==> config.mk <==
export PLATFORM = ihp-sg13g2
export DESIGN_NAME = decoder
export DESIGN_NICKNAME = d
export VERILOG_FILES = /design/src/rtl/decoder.sv
export SDC_FILE = /design/constraint.sdc
export NUM_CORES = 1
export LEC_CHECK = 0
export ABC_AREA = 1
export BUFFER_PORTS_ARGS = -buffer_cell sg13g2_buf_2
export CAP_MARGIN = 0
export CORE_MARGIN = 22
export CORE_UTILIZATION = 50
export CTS_BUF_LIST = sg13g2_buf_2 sg13g2_buf_4 sg13g2_buf_8
export CTS_CLUSTER_DIAMETER = 120
export DETAILED_ROUTE_END_ITERATION = 8
export GPL_TIMING_DRIVEN = 0
export HOLD_SLACK_MARGIN = 0.08
export PLACE_DENSITY = 0.81
export SYNTH_ARGS = -nofsm -noshare
export SYNTH_HDL_FRONTEND = slang
export SYNTH_SLANG_ARGS = --single-unit
==> constraint.sdc <==
create_clock -name clk -period 1.19 [get_ports clk]
set_clock_uncertainty 0.05 [all_clocks]
set_input_delay 0.119 -clock clk [delete_from_list [all_inputs] [get_ports clk]]
set_output_delay 0.119 -clock clk [all_outputs]
set_load 0.02 [all_outputs]
==> src/rtl/decoder.sv <==
// RV32I decode stage: one fetched word in, one registered decoder_output bundle out.
// Latency: 1 cycle from accept edge to decoder_valid; one-entry output register.
// Backpressure: decoder_ready drops while a held word is not consumed or a flush is active.
package decoder_pkg;
    typedef struct packed {
        logic [31:0] instr;
        logic [31:0] pc;
    } fetcher_output;

    typedef struct packed {
        logic [31:0] pc;
        logic [31:0] instr;
        logic [4:0]  rd;
        logic [4:0]  rs1;
        logic [4:0]  rs2;
        logic [2:0]  funct3;
        logic        funct7b5;
        logic [31:0] imm;
        logic        is_lui;
        logic        is_auipc;
        logic        is_jal;
        logic        is_jalr;
        logic        is_branch;
        logic        is_load;
        logic        is_store;
        logic        is_alu_imm;
        logic        is_alu_reg;
        logic        is_fence;
        logic        is_system;
        logic        uses_rs1;
        logic        uses_rs2;
        logic        writes_rd;
        logic        illegal;
    } decoder_output;

    localparam logic [6:0] OP_LUI    = 7'b0110111;
    localparam logic [6:0] OP_AUIPC  = 7'b0010111;
    localparam logic [6:0] OP_JAL    = 7'b1101111;
    localparam logic [6:0] OP_JALR   = 7'b1100111;
    localparam logic [6:0] OP_BRANCH = 7'b1100011;
    localparam logic [6:0] OP_LOAD   = 7'b0000011;
    localparam logic [6:0] OP_STORE  = 7'b0100011;
    localparam logic [6:0] OP_IMM    = 7'b0010011;
    localparam logic [6:0] OP_REG    = 7'b0110011;
    localparam logic [6:0] OP_FENCE  = 7'b0001111;
    localparam logic [6:0] OP_SYSTEM = 7'b1110011;
endpackage

module decoder
    import decoder_pkg::*;
(
    input  logic          clk,
    input  logic          reset,
    input  logic          fetcher_valid,
    output logic          decoder_ready,
    input  fetcher_output in,
    input  logic          executor_ready,
    output logic          decoder_valid,
    input  logic          flush,
    output decoder_output out
);

    logic [31:0]   ins;
    logic [6:0]    opc;
    logic [2:0]    f3;
    logic [6:0]    f7;
    logic          legal;
    logic [31:0]   imm;
    decoder_output dec;

    assign ins = in.instr;
    assign opc = ins[6:0];
    assign f3  = ins[14:12];
    assign f7  = ins[31:25];

    always_comb begin
        legal = 1'b0;
        imm   = '0;
        case (opc)
            OP_LUI, OP_AUIPC: begin
                legal = 1'b1;
                imm   = {ins[31:12], 12'b0};
            end
            OP_JAL: begin
                legal = 1'b1;
                imm   = {{11{ins[31]}}, ins[31], ins[19:12], ins[20], ins[30:21], 1'b0};
            end
            OP_JALR: begin
                legal = (f3 == 3'b000);
                imm   = {{20{ins[31]}}, ins[31:20]};
            end
            OP_BRANCH: begin
                legal = (f3[2:1] != 2'b01);
                imm   = {{19{ins[31]}}, ins[31], ins[7], ins[30:25], ins[11:8], 1'b0};
            end
            OP_LOAD: begin
                legal = !(f3 == 3'b011 || f3[2:1] == 2'b11);
                imm   = {{20{ins[31]}}, ins[31:20]};
            end
            OP_STORE: begin
                legal = (f3 < 3'd3);
                imm   = {{20{ins[31]}}, ins[31:25], ins[11:7]};
            end
            OP_IMM: begin
                // Shift-immediates reuse funct7 as an opcode extension
                if (f3 == 3'b001)
                    legal = (f7 == 7'h00);
                else if (f3 == 3'b101)
                    legal = (f7 == 7'h00) || (f7 == 7'h20);
                else
                    legal = 1'b1;
                imm = {{20{ins[31]}}, ins[31:20]};
            end
            OP_REG: begin
                legal = (f7 == 7'h00) || (f7 == 7'h20 && (f3 == 3'b000 || f3 == 3'b101));
            end
            OP_FENCE: begin
                legal = 1'b1;
                imm   = {{20{ins[31]}}, ins[31:20]};
            end
            OP_SYSTEM: begin
                legal = (ins == 32'h0000_0073) || (ins == 32'h0010_0073);
                imm   = {{20{ins[31]}}, ins[31:20]};
            end
            default: legal = 1'b0;
        endcase
        if (ins[1:0] != 2'b11 || ins == 32'h0000_0000 || ins == 32'hFFFF_FFFF)
            legal = 1'b0;
    end

    always_comb begin
        dec            = '0;
        dec.pc         = in.pc;
        dec.instr      = ins;
        dec.rd         = ins[11:7];
        dec.rs1        = ins[19:15];
        dec.rs2        = ins[24:20];
        dec.funct3     = f3;
        dec.funct7b5   = ins[30];
        dec.imm        = imm;
        dec.is_lui     = legal && (opc == OP_LUI);
        dec.is_auipc   = legal && (opc == OP_AUIPC);
        dec.is_jal     = legal && (opc == OP_JAL);
        dec.is_jalr    = legal && (opc == OP_JALR);
        dec.is_branch  = legal && (opc == OP_BRANCH);
        dec.is_load    = legal && (opc == OP_LOAD);
        dec.is_store   = legal && (opc == OP_STORE);
        dec.is_alu_imm = legal && (opc == OP_IMM);
        dec.is_alu_reg = legal && (opc == OP_REG);
        dec.is_fence   = legal && (opc == OP_FENCE);
        dec.is_system  = legal && (opc == OP_SYSTEM);
        dec.uses_rs1   = dec.is_jalr | dec.is_branch | dec.is_load | dec.is_store
                       | dec.is_alu_imm | dec.is_alu_reg;
        dec.uses_rs2   = dec.is_branch | dec.is_store | dec.is_alu_reg;
        dec.writes_rd  = (dec.is_lui | dec.is_auipc | dec.is_jal | dec.is_jalr | dec.is_load
                       | dec.is_alu_imm | dec.is_alu_reg) && (ins[11:7] != 5'd0);
        dec.illegal    = !legal;
    end

    assign decoder_ready = !reset && !flush && (!decoder_valid || executor_ready);

    // A word arriving while the held one is stalled is dropped; fetch never launches then
    always_ff @(posedge clk) begin
        if (reset) begin
            decoder_valid <= 1'b0;
            out           <= '0;
        end else if (flush) begin
            decoder_valid <= 1'b0;
        end else if (fetcher_valid && (!decoder_valid || executor_ready)) begin
            decoder_valid <= 1'b1;
            out           <= dec;
        end else if (decoder_valid && executor_ready) begin
            decoder_valid <= 1'b0;
        end
    end

`ifdef FORMAL
    logic          past_ok;
    logic          ready_q;
    logic          valid_q;
    logic          hold_q;
    logic          drop_ok_q;
    decoder_output out_q;

    always_ff @(posedge clk) begin
        past_ok   <= 1'b1;
        ready_q   <= decoder_ready;
        valid_q   <= decoder_valid;
        hold_q    <= decoder_valid && !executor_ready && !reset && !flush;
        drop_ok_q <= reset || flush || executor_ready;
        out_q     <= out;
    end

    always @(posedge clk) begin
        if (past_ok) begin
            assert (!(fetcher_valid && !ready_q));
            if (valid_q && !decoder_valid)
                assert (drop_ok_q);
            if (hold_q)
                assert (out == out_q);
        end
    end
`endif

endmodule

==> After elaboration in Yosys (flattened, before gate mapping) <==
Cells that the tools add are included.
{ "word_totals": {"reg_bits": 131, "in_bits": 69, "output_inout_bits": 132, "wordCells": 107} }
{ "op_classes": {"order_cmp": 1, "eq_ne": 21, "n_mux": 7, "bitwise": 14, "reduce_logical": 40} }
{ "op_table": {"columns": ["op", "n"], "rows": [
  ["32-bit one-hot mux with 5 select lines", 1],
  ["32-bit by 21-bit == test with 1-bit output, second input constant", 1],
  ["32-bit == test, second input constant", 1],
  ["32-bit by 7-bit == test with 1-bit output, second input constant", 1],
  ["32-bit logical NOT", 1],
  ["7-bit by 6-bit == test with 1-bit output, second input constant", 4],
  ["7-bit == test, second input constant", 4],
  ["1-bit logical AND", 17],
  ["7-bit by 5-bit == test with 1-bit output, second input constant", 2],
  ["1-bit OR", 13],
  ["1-bit logical OR", 8],
  ["1-bit one-hot mux with 8 select lines", 1],
  ["7-bit by 2-bit == test with 1-bit output, second input constant", 1],
  ["7-bit by 4-bit == test with 1-bit output, second input constant", 1],
  ["7-bit logical NOT", 1],
  ["1-bit logical NOT", 5],
  ["1-bit two-way mux", 5],
  ["5-bit nonzero test", 1],
  ["5-bit OR reduction", 1],
  ["2-bit OR reduction", 2],
  ["4-bit OR reduction", 1],
  ["3-bit by 1-bit == test with 1-bit output, second input constant", 1],
  ["3-bit by 2-bit == test with 1-bit output, second input constant", 1],
  ["3-bit == test, second input constant", 1],
  ["other kinds (8)", 8]
]} }

==> Longest topological paths before layout <==
{ "logic_depth": {"word_depth": 14, "ltp_mapped": 12} }

==> Worst setup path after synthesis <==
Ideal clock, no wire load.
{ "synth_timing": {"kind": "input-to-reg", "from": "input port in[34] (netlist name)", "to": "register out[36] (netlist name)", "setup_ns": 0.127, "arrival_ns": 0.886, "t_required_ns": 1.013, "slack_ns": 0.128, "stages": 8, "n_path_buf": 2, "path_cell_list": "nand3_1 > nor3_2 > inv_2 > nand3_1 > buf_4 > nand2_2 > buf_8 > a21oi_2"} }
{ "synth_via": {"elab_chain_cells": 3} }
{ "synth_rtl": {"columns": ["item", "line_no", "rtl"], "rows": [
  ["start: declaration", "56", "input fetcher_output in,"],
  ["7-bit == test (tied with other cells)", "79", "case (opc)"],
  ["5-bit OR reduction (no source line) / 2-bit OR reduction (equally long branches)", null, null],
  ["32-bit one-hot mux with 5 select lines *", "79", null],
  ["end signal: assignment", "166", "out <= '0;"],
  ["end signal: assignment", "171", "out <= dec;"],
  ["end: declaration", "60", "output decoder_output out"]
]} }
Every way passes the cells marked *; elsewhere a longest branch is shown, timed or not.
A chain may end at the register's enable or synchronous reset.

==> Worst setup path in the final report <==
{ "layout_timing": {"from": "input port in[63] (netlist name)", "to": "register out[0] (netlist name)"} }
{ "layout_via": {"elab_chain_cells": 7} }
{ "layout_rtl": {"columns": ["item", "line_no", "rtl"], "rows": [
  ["7-bit by 6-bit == test with 1-bit output / 7-bit logical NOT (equally long branches)", "109, 115, 107", null],
  ["1-bit logical OR", "109", "legal = (f7 == 7'h00) || (f7 == 7'h20);"],
  ["1-bit two-way mux", "108", "else if (f3 == 3'b101)"],
  ["1-bit two-way mux", "106", "if (f3 == 3'b001)"],
  ["1-bit one-hot mux with 8 select lines", "79", null],
  ["1-bit two-way mux *", "127", "if (ins[1:0] != 2'b11 || ins == 32'h0000_0000 || ins == 32'hFFFF_FFFF)"],
  ["1-bit logical NOT *", "157", "dec.illegal = !legal;"]
]} }
Marked as above.

==> results_dict.tcl <==
set metrics [dict create \
    status "finished, violations left" \
    violations "fanout limit, setup timing" \
    synth.area.top_cells "dfrbpq_1, a21oi_1, o21ai_1" \
    critPathKind "input pin to flip-flop" \
    power_density_mw_per_mm2 568 \
    ant_nets 0 \
    cts.sinks 112 \
    crit_fanout 3 \
    maxCapViolations 0 \
    endpoint "out[0]$_SDFFE_PP0P_" \
    wl_metal3_um 13500 \
    p_int_mw 6.89 \
    ios 201 \
    drt-initial-drc-count 483 \
    cts_max_level 4 \
    grt_pass1_wl_um 43500 \
    area.growth.synth_to_final_pct 59.1 \
    cp_slowest_stage_delay_ps 370 \
    critPathSlowestCell "dlygate4sd3_1" \
    grt_max_degree 17 \
    pre_cts_ws_ps -518 \
    tritoncts "done" \
    syn_avg_cell_area_um2 15.9 \
    path_cells "dlygate4sd3_1, buf_2, inv_1, nand2_1, nor2_1, nand2_1, nor2_1, nor2_1, nand3_1, a21oi_1" \
    gr-total-overflow 0 \
    rsz0062_at_grt "yes" \
    gp_congestion 0.588 \
    critical_path_arrival_ps 1480 \
    die_h_um 182 \
    synth_cell_types 25 \
    num_antenna_cells 0 \
    hold_viol_final 0 \
    min_path_type "input pin to flip-flop" \
    r2r_end "out[30]$_SDFFE_PP0P_" \
    synth.cell_area_mm2 0.00952 \
    antenna_found_initial 0 \
    die_width_um 182 \
    num_vias 6260 \
    first_pass_iters 4 \
    nFillCells 685 \
    power.sequential.fraction 0.626 \
    rrSetupSlack_ps -50 \
    reg2reg_depth 8 \
    ir_drop_mv 15.0 \
    crit_path_end_kind "flip-flop" \
    wl_metal4_um 3850 \
    portBuffers 198 \
    clock_path_buffers 2 \
    track_usage 0.118 \
    root_buffer "buf_4" \
    worst_slew_pin_slew_ps 241 \
    synth_warnings 1 \
    postSynthCellCount 597 \
    nWellTaps 0 \
    period_needed_ps 1320 \
    fp-row-count 36 \
    drt-metal2-wl_um 16800 \
    initial_core_util 0.508 \
    postLayoutSetupSlackWorst_ps -128 \
    slew_violations 0 \
    power_switching_mw 1.71 \
    grt_pass1_vias 5832 \
    setup_viol 33 \
    max_freq_mhz 759 \
    ys_ff_latch 112 \
    path_delay_family "simple AND/OR/NAND/NOR gates" \
    yosysSeqAreaShare 0.576 \
    numCtsBuffers 17 \
    hold_start "in[62]" \
    synth.largest_area_cell "dfrbpq_1" \
    fin_crit_sh 1.11 \
    clkTransAtPathRegs_ps 40 \
    relSlewSlack 0.904 \
    core_mm2 0.0187 \
    drv_fanout 1 \
    worst-path-buf-inv 3 \
    path_common_cell "nor2_1" \
    crit_cells 10 \
    layout.nets 1124 \
    whs_ps 123 \
    vias_per_cell 5.94 \
    die-area_mm2 0.0331 \
    p_leak_nw 370 \
    rr_startpoint "decoder_valid$_SDFFE_PP0P_" \
    clock_power_share 0.228 \
    setup.worst_path.start "in[63]" \
    drc 0 \
    wl_um 34200 \
    drive_gt1_frac 0.321 \
    insertion_delay_ps 340 \
    pwr-share-comb 0.146 \
    routedWlPerCell_um 32.5 \
    start_kind "input pin" \
    netSwitchingFraction 0.199 \
    required_ps 1350 \
    post-dp-hpwl_um 21600 \
    netlist.area_leader.share 0.576 \
]
-- worst reg2reg max path, stage delays in order (launching register included) --
cell and delay [ps]:
dfrbpq_2 210, nand2b_2 80, nand3_1 60, buf_2 110, buf_8 90, buf_1 150
buf_4 170, a21oi_1 60, a21oi_1 130
-- worst min-delay path by stage --
stage / slack (ps) / cells past startpoint / to
after floorplan: 170 / 2 / decoder_valid$_SDFFE_PP0P_
after global placement: 220 / 2 / out[102]$_SDFFE_PP0P_
after detailed placement: 230 / 2 / out[116]$_SDFFE_PP0P_
after CTS: 80 / 4 / out[10]$_SDFFE_PP0P_
after global routing: 110 / 5 / out[96]$_SDFFE_PP0P_
final: 120 / 5 / out[96]$_SDFFE_PP0P_
-- kinds of logic (layout without fill, tap and decap cells) --
kind of cell / count (synthesis) / count (layout) / synth area share
simple gates: 140 / 140 / 0.119
flops: 112 / 112 / 0.576
buf+inv: 131 / 476 / 0.0922
other cells: 1 / 112 / 0.000762
compound gates: 213 / 213 / 0.212
-- registers in the layout, indices dropped and copies added (netlist names) --
register / flops
decoder_valid: 1
out: 111
-- power groups by stage --
stage                     combinational (mW)  clock, mW  sequential, mW
after global placement                 0.809          0            5.42
after CTS                               1.05       1.93            5.38
after global routing                    1.33       2.08            5.39
after floorplan                        0.333          0            5.53
final                                   1.25       1.96            5.38
after detailed placement               0.847          0            5.43
-- synth_stat cells --
library cell,number
a21oi_1,112
tiehi,1
inv_4,1
o21ai_1,77
dfrbpq_1,112
nor2_1,48
nand2b_2,1
buf_2,13
nor3_1,7
inv_1,68
buf_8,1
nand2_2,3
buf_1,44
nor3_2,2
buf_4,1
nand3_1,12
a221oi_1,1
nand4_1,1
nor2_2,5
a21oi_2,10
inv_2,3
nand2_1,47
nor2b_1,13
nand2b_1,1
a22oi_1,13
-- per-layer routing --
metal	vias to the layer above	track usage	share of wire
Metal1	2848	-	-
Metal2	2946	0.307	0.49
Metal3	462	0.175	0.40
Metal4	4	0.00667	0.11
Metal5	-	0	0.00020
-- area by class of cell --
type / instances / area (um2) / area share
multi-input cells: 353 / 3390 / 0.224
tie cells: 112 / 813 / 0.0536
inverters: 72 / 408 / 0.0269
plain buffers: 58 / 693 / 0.0457
clock buffers: 17 / 392 / 0.0259
repair buffers: 329 / 3960 / 0.262
flip-flops and latches: 112 / 5490 / 0.362
-- through the flow --
stage,cell area [um2],TNS [ps],util,power (mW),cells
finish,15200,-915,0.808,8.60,1053
global route,15200,-4830,0.808,8.80,1053
CTS,14300,-3.30,0.763,8.35,1040
detailed placement,12400,-36050,0.661,6.28,943
global placement,12100,-6120,0.647,6.23,906
floorplan,10300,0,-,5.86,708
-- cell usage in the layout (no fill, tap or decap), drive strengths merged, types with 2 or more instances in the layout --
master       instances
nand3               12
nor3                 9
buf                326
dfrbpq             112
a21oi              122
nor2b               13
a22oi               13
tiehi              112
inv                 72
o21ai               77
nand2               50
nor2                53
dlygate4sd3         78
nand2b               2
-- timing repair --
item / 4_1_cts / 5_1_grt
endpoints found under the hold margin: 98 / 0
setup buffers: 2 / 14
pin swaps: 0 / 22
resized for setup: 51 / 97
endpoints found under the setup margin: 105 / 109
hold buffers: 78 / 0
gates cloned: 0 / 0
(Power assumes the default switching activity.)
